## src/rtl/bin_to_bcd_seq_if.sv

```systemverilog
// Handshake and result bundle for the sequential binary-to-BCD converter.
// fsm_state mirrors the converter's state register (0 = IDLE, 1 = SHIFT).
interface bin_to_bcd_seq_if #(
  parameter int WIDTH  = 8,
  parameter int DIGITS = 3
);
  logic                  start_in;
  logic [WIDTH-1:0]      bin_in;
  logic                  busy_out;
  logic                  done_out;
  logic [4*DIGITS-1:0]   bcd_out;
  logic                  overflow_out;
  logic [DIGITS-1:0]     lz_out;
  logic                  fsm_state;

  modport master (
    output start_in, bin_in,
    input  busy_out, done_out, bcd_out, overflow_out, lz_out, fsm_state
  );

  modport slave (
    input  start_in, bin_in,
    output busy_out, done_out, bcd_out, overflow_out, lz_out, fsm_state
  );
endinterface

```

## src/rtl/bin_to_bcd_seq.sv

```systemverilog
// Sequential double-dabble binary-to-BCD converter, one input bit per clock,
// with overflow and leading-zero flags registered alongside the digits.
module bin_to_bcd_seq #(
  parameter int WIDTH  = 8,
  parameter int DIGITS = 3
) (
  input  logic             clk_in,
  input  logic             rst_n_in,
  bin_to_bcd_seq_if.slave  bus
);

  // Handshake: start_in acts as valid and ~busy_out as ready; a request is
  // taken on any rising edge where both hold, bin_in is sampled only on that
  // edge, and done_out pulses for one cycle on the edge the results change.

  function automatic longint unsigned pow10(input int d);
    longint unsigned p;
    p = 1;
    for (int k = 0; k < d; k++) p = p * 10;
    return p;
  endfunction

  localparam int CW       = $clog2(WIDTH + 1);
  localparam int POW_W    = $clog2(pow10(DIGITS)) + 1;
  localparam int CMP_W    = (WIDTH > POW_W) ? WIDTH : POW_W;
  localparam int BW       = 4 * DIGITS;
  localparam logic [CMP_W-1:0]  LIMIT    = CMP_W'(pow10(DIGITS));
  localparam logic [DIGITS-1:0] LZ_RESET = ~DIGITS'(1);

  typedef enum logic [0:0] {
    IDLE  = 1'b0,
    SHIFT = 1'b1
  } state_t;

  state_t            state_q, state_d;
  logic [WIDTH-1:0]  shift_q, shift_d;
  logic [BW-1:0]     scratch_q, scratch_d;
  logic [CW-1:0]     cnt_q, cnt_d;
  logic              ovf_cap_q, ovf_cap_d;
  logic [BW-1:0]     bcd_q, bcd_d;
  logic              overflow_q, overflow_d;
  logic [DIGITS-1:0] lz_q, lz_d;
  logic              done_q, done_d;
  logic [BW-1:0]     adj;
  logic [CMP_W-1:0]  bin_ext;

  // Digit i is flagged when it and every digit above it are zero; the ones
  // digit is never flagged so a display always shows at least one digit.
  function automatic logic [DIGITS-1:0] lz_of(input logic [BW-1:0] d);
    logic [DIGITS-1:0] r;
    logic              zero_above;
    r          = '0;
    zero_above = 1'b1;
    for (int i = DIGITS - 1; i >= 1; i--) begin
      zero_above = zero_above & (d[4*i +: 4] == 4'd0);
      r[i]       = zero_above;
    end
    return r;
  endfunction

  assign bin_ext = CMP_W'(bus.bin_in);

  always_comb begin
    adj = scratch_q;
    for (int k = 0; k < DIGITS; k++) begin
      if (scratch_q[4*k +: 4] >= 4'd5) begin
        adj[4*k +: 4] = scratch_q[4*k +: 4] + 4'd3;
      end
    end
  end

  always_comb begin
    state_d    = state_q;
    shift_d    = shift_q;
    scratch_d  = scratch_q;
    cnt_d      = cnt_q;
    ovf_cap_d  = ovf_cap_q;
    bcd_d      = bcd_q;
    overflow_d = overflow_q;
    lz_d       = lz_q;
    done_d     = 1'b0;
    case (state_q)
      IDLE: begin
        if (bus.start_in) begin
          shift_d   = bus.bin_in;
          scratch_d = '0;
          cnt_d     = CW'(WIDTH);
          ovf_cap_d = (bin_ext >= LIMIT);
          state_d   = SHIFT;
        end
      end
      SHIFT: begin
        // Bits leaving the top digit are dropped, giving value mod 10^DIGITS.
        {scratch_d, shift_d} = {adj, shift_q} << 1;
        cnt_d = cnt_q - CW'(1);
        if (cnt_q == CW'(1)) begin
          state_d    = IDLE;
          done_d     = 1'b1;
          bcd_d      = scratch_d;
          overflow_d = ovf_cap_q;
          lz_d       = lz_of(scratch_d);
        end
      end
      default: state_d = IDLE;
    endcase
  end

  always_ff @(posedge clk_in or negedge rst_n_in) begin
    if (!rst_n_in) begin
      state_q    <= IDLE;
      shift_q    <= '0;
      scratch_q  <= '0;
      cnt_q      <= '0;
      ovf_cap_q  <= 1'b0;
      bcd_q      <= '0;
      overflow_q <= 1'b0;
      lz_q       <= LZ_RESET;
      done_q     <= 1'b0;
    end else begin
      state_q    <= state_d;
      shift_q    <= shift_d;
      scratch_q  <= scratch_d;
      cnt_q      <= cnt_d;
      ovf_cap_q  <= ovf_cap_d;
      bcd_q      <= bcd_d;
      overflow_q <= overflow_d;
      lz_q       <= lz_d;
      done_q     <= done_d;
    end
  end

  assign bus.busy_out     = (state_q == SHIFT);
  assign bus.done_out     = done_q;
  assign bus.bcd_out      = bcd_q;
  assign bus.overflow_out = overflow_q;
  assign bus.lz_out       = lz_q;
  assign bus.fsm_state    = state_q;

endmodule

```

## src/flat_wrapper.sv

```systemverilog
// flat-port wrapper written by rule: the top's interface ports become plain ports
module bin_to_bcd_seq_flat 
#(
  parameter int WIDTH  = 8,
  parameter int DIGITS = 3
)
  (clk_in, rst_n_in, bus_start_in, bus_bin_in, bus_busy_out, bus_done_out, bus_bcd_out, bus_overflow_out, bus_lz_out, bus_fsm_state);
  bin_to_bcd_seq_if #(.WIDTH(WIDTH), .DIGITS(DIGITS)) bus_i ();
  input  logic clk_in;
  input  logic rst_n_in;
  input wire logic [$bits(bus_i.start_in)-1:0] bus_start_in;
  input wire logic [$bits(bus_i.bin_in)-1:0] bus_bin_in;
  output wire logic [$bits(bus_i.busy_out)-1:0] bus_busy_out;
  output wire logic [$bits(bus_i.done_out)-1:0] bus_done_out;
  output wire logic [$bits(bus_i.bcd_out)-1:0] bus_bcd_out;
  output wire logic [$bits(bus_i.overflow_out)-1:0] bus_overflow_out;
  output wire logic [$bits(bus_i.lz_out)-1:0] bus_lz_out;
  output wire logic [$bits(bus_i.fsm_state)-1:0] bus_fsm_state;
  assign bus_i.start_in = bus_start_in;
  assign bus_i.bin_in = bus_bin_in;
  assign bus_busy_out = bus_i.busy_out;
  assign bus_done_out = bus_i.done_out;
  assign bus_bcd_out = bus_i.bcd_out;
  assign bus_overflow_out = bus_i.overflow_out;
  assign bus_lz_out = bus_i.lz_out;
  assign bus_fsm_state = bus_i.fsm_state;
  bin_to_bcd_seq #(.WIDTH(WIDTH), .DIGITS(DIGITS)) u_core (.clk_in(clk_in), .rst_n_in(rst_n_in), .bus(bus_i));
endmodule
```

## config.mk

```make
export PLATFORM = ihp-sg13g2
export DESIGN_NAME = bin_to_bcd_seq_flat
export DESIGN_NICKNAME = d
export VERILOG_FILES = /design/src/rtl/bin_to_bcd_seq_if.sv /design/src/rtl/bin_to_bcd_seq.sv /design/src/flat_wrapper.sv
export SDC_FILE = /design/constraint.sdc
export NUM_CORES = 1
export LEC_CHECK = 0
export BUFFER_PORTS_ARGS = -buffer_cell sg13g2_buf_2
export CAP_MARGIN = 25
export CORE_MARGIN = 22
export CORE_UTILIZATION = 30
export DETAILED_ROUTE_END_ITERATION = 10
export GPL_TIMING_DRIVEN = 0
export RECOVER_POWER = 100
export SETUP_SLACK_MARGIN = 0.3
export SKIP_CTS_REPAIR_TIMING = 1
export SYNTH_ARGS = -nofsm -noshare
export SYNTH_HDL_FRONTEND = slang
export SYNTH_SLANG_ARGS = --single-unit
```

## constraint.sdc

```tcl
create_clock -name clk_in -period 1.3 [get_ports clk_in]
set_input_delay 0.065 -clock clk_in [delete_from_list [all_inputs] [get_ports clk_in]]
set_output_delay 0.065 -clock clk_in [all_outputs]
set_load 0.01 [all_outputs]
```

==> results of run 1 <==
worst register-to-register path, stage delays in order (launching register included):
cell	delay (ns)
dfrbpq_1	0.20
buf_1	0.12
buf_8	0.11
nor2_1	0.10
buf_1	0.13
buf_4	0.14
a21o_1	0.09
a21o_1	0.10
stage by stage:
stage / util [%] / setup slack [ns] / instances
2_1_floorplan: - / 0.465 / 216
3_3_place_gp: 33.0 / 0.356 / 243
3_5_place_dp: 34.2 / 0.0271 / 262
4_1_cts: 35.3 / 0.00671 / 271
5_1_grt: 36.9 / 0.133 / 278
6_report: 36.9 / 0.208 / 278
sequential cells by signal (all words and copies together), names as in the netlist:
register,flops
u_core.bus.bcd_out,12
u_core.bus.busy_out,1
u_core.bus.done_out,1
u_core.bus.lz_out,2
u_core.cnt_q,4
u_core.scratch_q,12
u_core.shift_q,8
cell families after synthesis:
kind of cell              Yosys count  share of synthesized area [%]
buffers and inverters              27                           6.11
DFF                                40                           55.4
xor gates and xnor gates            2                          0.821
muxes                               6                           3.08
AOI/OAI and AO/OA                  62                           16.5
and+or+nand+nor                    77                           17.9
other                               1                          0.205
worst min-delay path by stage:
stage          slack [ns]  depth (start not counted)                     to           from
2_1_floorplan        0.16                          0  u_core.bus.bcd_out[0]       rst_n_in
3_3_place_gp         0.24                          3      u_core.shift_q[0]  bus_bin_in[0]
3_5_place_dp         0.24                          3      u_core.shift_q[0]  bus_bin_in[0]
4_1_cts            -0.005                          3      u_core.shift_q[0]  bus_bin_in[0]
5_1_grt              0.03                          3      u_core.shift_q[2]  bus_bin_in[2]
6_report             0.04                          3      u_core.shift_q[5]  bus_bin_in[5]
report_power, final:
part	switching [W]	internal, W
Combinational	0.000807	0.000708
Clock	0.000279	0.000254
Sequential	0.000205	0.00235
layout by cell type (no fill, tap or decap), types with 3 or more instances in the layout:
| cell | n |
|---|---|
| inv_1 | 10 |
| a21o_1 | 5 |
| a21oi_1 | 18 |
| nand2_1 | 30 |
| nor2_1 | 15 |
| nand2b_1 | 3 |
| buf_4 | 12 |
| dfrbpq_1 | 38 |
| nand3_1 | 3 |
| nor3_1 | 9 |
| buf_16 | 3 |
| o21ai_1 | 36 |
| mux2_1 | 6 |
| buf_2 | 18 |
| nor2b_1 | 9 |
| buf_1 | 43 |
cell type report:
| cell class | instances | area (um2) |
|---|---|---|
| fill | 748 | 7240 |
| buffer | 16 | 169 |
| multi-input combinational | 147 | 1370 |
| clock buffer | 9 | 131 |
| sequential | 40 | 1960 |
| inverter | 11 | 65.3 |
| timing repair buffer | 53 | 526 |
| tie | 2 | 14.5 |
layer usage:
metal,track usage [%],part of all wire [%],vias to the layer above
Metal1,-,-,879
Metal2,10.2,57,682
Metal3,6.13,42,18
Metal4,0,1.1,0
Metal5,0,0,-
==> qor.csv, run 1 <==
metric,value,unit
stdcell_area,4240,um2
wl_metal2,3.83,mm
insertion_delay,0.24,ns
netlist_top_cells_count,"dfrbpq_1, o21ai_1, nand2_1",
core-area,11500,um2
antenna_left,0,
status,"complete, no violations",
r2r_start,u_core.bus.busy_out,
fmax,0.915,GHz
post-synth-top-count-cell,dfrbpq_1,
slew_violations,0,
cts-root-buf,buf_4,
cp.depth,7,
rrSetupSlack,0.21,ns
critPathSlowestCell,dfrbpq_1,
layout.nets,291,
place_congestion,0.488,
ys_seq_area_share,55.4,%
wl_metal4,76,um
insertedDiodeCount,0,
tap_cells,0,
die_w,153,um
tns,0,ns
dp_hpwl,5.09,mm
grt-ovfl-total,0,
finClkSkew,0.00899,ns
wirelength,6.71,mm
powerDensity,1090,nW/um2
maxSlewHeadroom,90.6,%
cts_buffers,9,
setup_viol,0,
hold_violations,0,
crit_path_start,u_core.bus.busy_out,
critPathMaxFanout,8,
htreeDepth,3,
yosysTopAreaCellShare,55.4,%
wire_per_inst,24.2,um
rows,28,
worstPathCellList,buf_1 > buf_8 > nor2_1 > buf_1 > buf_4 > a21o_1 > a21o_1,
cts.sinks,40,
slowest_delay,0.20,ns
io_buffers,27,
vias,1579,
die-area,23300,um2
path_clk_slew,0.05,ns
power,0.00461,W
start_kind,flip-flop,
die-height,153,um
reg2reg_depth,7,
synth_area,3540,um2
netlist_instances,215,
synth_cell_type_count,23,
wl_metal3,2.80,mm
synth_area_leaders,"dfrbpq_1, o21ai_1, nand2_1",
fin_crit_sh,84.0,%
grt_pass1_wl,10.2,mm
endpoint,u_core.cnt_q[2],
drtPass1Iterations,4,
arrival,1.22,ns
drive_above_1_share,14.7,%
crit_type,reg -> reg,
crit_required,1.42,ns
syn_to_final_growth,20.0,%
place_area,3930,um2
rsz0062_at_grt,yes,
cts_tree,built,
antenna_found_initial,0,
hold_slack,0.0400,ns
peakVddDrop,7.63,mV
end_kind,flip-flop,
cp_num_buf_inv,4,
crit_family,buffers and inverters,
min_path_type,in -> reg,
worst_slew_pin_slew,0.237,ns
ys_ff_latch,40,
drv_fanout,0,
viasPerCell,5.68,
ys_warn_count,1,
clock_path_buffers,2,
drc,0,
grt_max_degree,9,
synth_top_cell_by_area,dfrbpq_1,
synth-main-ff-cell,dfrbpq_1,
reg2reg_to,u_core.cnt_q[2],
grt_pass1_vias,1605,
drv_cap,0,
period_needed,1.09,ns
p_leak,471,nW
ios,30,
start_util,30.8,%
avgSynthCellArea,16.4,um2
grtUsageTotal,3.96,%
drtIter0Drc,95,
No activity file was read; power rests on OpenSTA's default activity.
==> inputs of run 2 (changes only) <==
==> constraint.sdc (replaced) <==
create_clock -name clk_in -period 1.1 [get_ports clk_in]
set_input_delay 0.055 -clock clk_in [delete_from_list [all_inputs] [get_ports clk_in]]
set_output_delay 0.055 -clock clk_in [all_outputs]
set_load 0.01 [all_outputs]
==> run 2 against run 1 <==
Net effect:
- register-to-register slack got worse by 0.11 ns
- critical path depth unchanged
- cell count increased by 11%
- global-route usage increased by 0.14 points
- critical path type unchanged
==> qor.csv, run 2 (synthesized netlist as in run 1, its figures left out) <==
metric,value,unit
viasPerCell,5.85,
insertion_delay,0.23,ns
insertedDiodeCount,0,
cts-root-buf,buf_4,
worstPathCellList,nor2_2 > nand4_1 > buf_1 > buf_16 > buf_16 > buf_16 > o21ai_1,
layout.nets,315,
wire_per_inst,24.9,um
die-height,153,um
maxSlewHeadroom,90.4,%
vias,1807,
intPower,0.00445,W
rsz0062_at_grt,yes,
start_util,30.8,%
grt_pass1_wl,10.5,mm
final_cell_mix,"buf_1, o21ai_1, dfrbpq_1",
fin_crit_sh,90.8,%
crit_type,reg -> reg,
antenna_left,0,
hold_slack,0.0255,ns
htreeDepth,3,
drtIter0Drc,78,
critPathMaxFanout,8,
wirelength,7.71,mm
grt-ovfl-total,0,
swShare,28.3,%
fmax,1.00,GHz
rrSetupSlack,0.10,ns
finClkSkew,0.00387,ns
ios,30,
layout_commonest_cell,buf_1,
cts_buffers,9,
slowest_delay,0.19,ns
wl_metal4,206,um
worst_slew_pin_slew,0.242,ns
die-area,23300,um2
drv_fanout,0,
wl_metal3,3.19,mm
path_common_cell,buf_16,
drv_cap,0,
hold_violations,0,
end_kind,flip-flop,
antenna_found_initial,0,
powerDensity,1290,nW/um2
p_clk_share,11.7,%
wl_metal2,4.32,mm
io_buffers,27,
slew_violations,0,
cts.sinks,40,
start_kind,flip-flop,
core-area,11500,um2
rows,28,
power,0.00621,W
grt_max_degree,9,
die_w,153,um
drc,0,
p_sw,0.00176,W
crit_required,1.20,ns
clock_path_buffers,2,
cp_num_buf_inv,4,
pwr-share-comb,38.8,%
critPathSlowestCell,dfrbpq_2,
period_needed,0.999,ns
tap_cells,0,
crit_family,buffers and inverters,
grt_pass1_vias,1634,
syn_to_final_growth,35.6,%
status,"complete, no violations",
drtPass1Iterations,4,
dp_hpwl,5.23,mm
grtUsageTotal,4.10,%
fill_cells,714,
setup_viol,0,
p_leak,449,nW
p_seq_share,49.5,%
arrival,1.10,ns
place_congestion,0.487,
path_clk_slew,0.04,ns
min_path_type,in -> reg,
drive_above_1_share,21.7,%
peakVddDrop,22.0,mV
tns,0,ns
cts_tree,built,
[run 2: cell types whose count changed in the layout (fill, tap and decap cells not counted), sizes merged]
| cell | change |
|---|---|
| buf | +31 |
[run 2: metrics by stage]
step / setup slack, ns / util, % / cell area, um2 / instances
after floorplan: 0.303 / - / 3550 / 216
after global placement: 0.188 / 33.1 / 3800 / 243
after detailed placement: -0.145 / 34.3 / 3940 / 262
after CTS: -0.174 / 35.9 / 4120 / 278
after global routing: 0.0482 / 41.8 / 4790 / 309
final: 0.101 / 41.8 / 4790 / 309
[run 2: routing by layer]
metal	part of all wire, %	up-vias	global-route usage (%)
Metal1	-	935	-
Metal2	56	827	10.5
Metal3	41	45	6.42
Metal4	2.7	0	0
Metal5	0	-	0
[run 2: cell type report]
| class | instances | area, um2 | area share, % |
|---|---|---|---|
| repair buffers | 77 | 905 | 18.9 |
| flip-flops and latches | 40 | 1970 | 41.2 |
| inverters | 11 | 90.7 | 1.89 |
| plain buffers | 16 | 232 | 4.84 |
| clock buffers | 16 | 181 | 3.79 |
| tie cells | 2 | 14.5 | 0.303 |
| multi-input cells | 147 | 1400 | 29.1 |
[run 2: path summary, 6_finish.rpt]
check / start / endpoint / cells past startpoint
worst max-delay path: u_core.cnt_q[1] / u_core.bus.bcd_out[9] / 7
worst min-delay path: bus_bin_in[3] / u_core.shift_q[3] / 3
worst max register to register: u_core.cnt_q[1] / u_core.bus.bcd_out[9] / 7
worst min register to register: u_core.bus.bcd_out[6] / u_core.bus.bcd_out[6] / 2
max in group asynchronous: rst_n_in / u_core.bus.bcd_out[7] / 3
min in group asynchronous: rst_n_in / u_core.scratch_q[2] / 2
[run 2: power groups by stage]
stage / clock [W] / sequential, W / combinational, W
after global placement: 0 / 0.00305 / 0.00155
after floorplan: 0 / 0.00304 / 0.00108
after CTS: 0.000744 / 0.00304 / 0.00169
after global routing: 0.000794 / 0.00311 / 0.00262
final: 0.000726 / 0.00307 / 0.00241
after detailed placement: 0 / 0.00307 / 0.00167
[run 2: tightest hold or removal path: stages]
cell	delay, ns
buf_2	0.06
a21oi_1	0.07
o21ai_1	0.05
==> inputs of run 3 (changes only) <==
--- a/config.mk
+++ b/config.mk
@@ -5,12 +5,14 @@
 export SDC_FILE = /design/constraint.sdc
 export NUM_CORES = 1
 export LEC_CHECK = 0
+export ABC_AREA = 1
 export BUFFER_PORTS_ARGS = -buffer_cell sg13g2_buf_2
 export CAP_MARGIN = 25
 export CORE_MARGIN = 22
 export CORE_UTILIZATION = 30
 export DETAILED_ROUTE_END_ITERATION = 10
 export GPL_TIMING_DRIVEN = 0
+export HOLD_SLACK_MARGIN = 0.02
 export RECOVER_POWER = 100
 export SETUP_SLACK_MARGIN = 0.3
 export SKIP_CTS_REPAIR_TIMING = 1
==> run 3 against run 2 <==
Net effect:
- via count fell by 17%
- combinational power fell by 7%
- wire length fell by 19%
- non-clock buffer count fell by 9
- first-iteration DRC count fell by 59%
- final area fell by 8.8%
- maximum frequency rose by 0.72%
- utilization fell by 0.82 points
- synthesized cell count fell by 9.8%
==> qor.csv, run 3 <==
metric,value,unit
rsz0062_at_grt,yes,
tns,0,ns
insertedDiodeCount,0,
ys_ff_latch,40,
hold_violations,0,
grtUsageTotal,3.77,%
synth-main-ff-cell,dfrbpq_1,
final_cell_mix,"buf_1, dfrbpq_1, nand2_1, o21ai_1, inv_1",
grt_pass1_wl,8.95,mm
arrival,1.10,ns
path_clk_slew,0.04,ns
p_leak,425,nW
avgSynthCellArea,17.1,um2
die-height,149,um
drtPass1Iterations,4,
grt.metal2_usage,8.11,%
post-synth-top-count-cell,dfrbpq_1,
ios,30,
insertion_delay,0.23,ns
hold_slack,0.133,ns
status,"complete, no violations",
start_kind,flip-flop,
vias,1502,
die-area,22200,um2
rrSetupSlack,0.11,ns
cts_tree,built,
fill_cells,658,
grt-ovfl-total,0,
antenna_left,0,
ys_seq_area_share,59.2,%
syn_to_final_growth,32.0,%
wirelength,6.23,mm
place_congestion,0.504,
die_w,149,um
start_util,31.0,%
drv_fanout,0,
multiInputGateArea,1120,um2
seq_area,1970,um2
viasPerCell,5.23,
powerDensity,1400,nW/um2
cts_buffers,9,
maxSlewHeadroom,90.6,%
dpl.cell_count,235,
critPathMaxFanout,6,
drive_above_1_share,19.2,%
rows,27,
layout.nets,294,
drtIter0Drc,32,
synth_area,3310,um2
instances_no_fill,287,
setup_viol,0,
drc,0,
period_needed,0.991,ns
grt_pass1_vias,1464,
dp_hpwl,4.41,mm
finClkSkew,0.00392,ns
crit_type,reg -> reg,
antenna_found_initial,0,
clock_path_buffers,2,
yosysTopAreaCellShare,59.2,%
use_metal3,7.05,%
fin_crit_sh,90.1,%
worst_slew_pin_slew,0.235,ns
fmax,1.01,GHz
synth_cell_type_count,22,
core-area,10700,um2
cts-root-buf,buf_4,
htreeDepth,3,
peakVddDrop,12.2,mV
ys_warn_count,1,
metal4_usage,0,%
wire_per_inst,21.7,um
layout_commonest_cell,buf_1,
io_buffers,27,
grt-busiest-layer,Metal2,
cts.sinks,40,
tap_cells,0,
netlist_instances,194,
synth_top_cell_by_area,dfrbpq_1,
drv_cap,0,
end_kind,flip-flop,
grt_max_degree,9,
synth_area_leaders,"dfrbpq_1, o21ai_1, nand2_1",
slew_violations,0,
crit_required,1.21,ns
netlist_top_cells_count,"dfrbpq_1, nand2_1, o21ai_1",
min_path_type,in -> reg,
run 3: changes by cell type after synthesis, sizes merged, moves of 5 or more:
cell | previous run | this run
buf | 16 | 7
nor3 | 11 | 4
a22oi | 2 | 7
inv | 11 | 28
a21o | 5 | 0
a21oi | 19 | 10
nor2b | 9 | 4
o21ai | 36 | 29
run 3: cells by family (layout without fill, tap and decap cells):
family | count (synthesis) | in the layout | share of synthesized area, %
and+or+nand+nor | 63 | 63 | 15.6
DFF | 40 | 40 | 59.2
muxes | 4 | 4 | 2.19
xor gates and xnor gates | 5 | 5 | 2.19
buffers and inverters | 35 | 127 | 7.67
other | 1 | 2 | 0.219
AOI/OAI and AO/OA | 46 | 46 | 13.0
run 3: routing by layer:
layer / routed length [um] / share of wire, % / vias up
Metal5: 3 / 0.048 / -
Metal4: 45 / 0.72 / 2
Metal3: 2920 / 47 / 12
Metal2: 3260 / 52 / 646
Metal1: - / - / 842
run 3: layout make-up:
cell class / instances / area share, %
buffer: 7 / 2.78
timing repair buffer: 77 / 18.1
tie: 2 / 0.332
multi-input combinational: 118 / 25.7
sequential: 40 / 45.1
inverter: 28 / 3.99
clock buffer: 15 / 3.99
run 3: through the flow:
stage,power (W),worst slack [ns],instance area [um2],utilization [%]
after floorplan,0.00435,0.233,3320,-
after global placement,0.00487,0.128,3570,33.4
after detailed placement,0.00497,-0.241,3660,34.3
after CTS,0.00567,-0.261,3840,35.9
after global routing,0.00651,0.0200,4370,40.9
final,0.00614,0.109,4370,40.9
run 3: power by group:
group	internal [W]	total (W)	switching, W
clock	0.000361	0.000696	0.000335
combinational	0.00110	0.00225	0.00115
sequential	0.00293	0.00319	0.000259
total	0.00439	0.00614	0.00175
run 3: final timing paths:
kind / startpoint / endpoint / cells after the start
worst max-delay path: u_core.bus.busy_out / u_core.bus.bcd_out[5] / 8
worst min-delay path: bus_start_in / u_core.cnt_q[1] / 5
worst max register to register: u_core.bus.busy_out / u_core.bus.bcd_out[5] / 8
worst min register to register: u_core.bus.bcd_out[0] / u_core.bus.bcd_out[0] / 2
max in group asynchronous: rst_n_in / u_core.shift_q[5] / 3
min in group asynchronous: rst_n_in / u_core.bus.lz_out[2] / 2
run 3: worst max-delay path: stages, from the launching register on:
cell	delay, ns
dfrbpq_2	0.20
buf_8	0.08
inv_8	0.02
nor3_2	0.09
nand2_2	0.12
inv_4	0.06
buf_16	0.08
buf_1	0.08
mux2_1	0.15
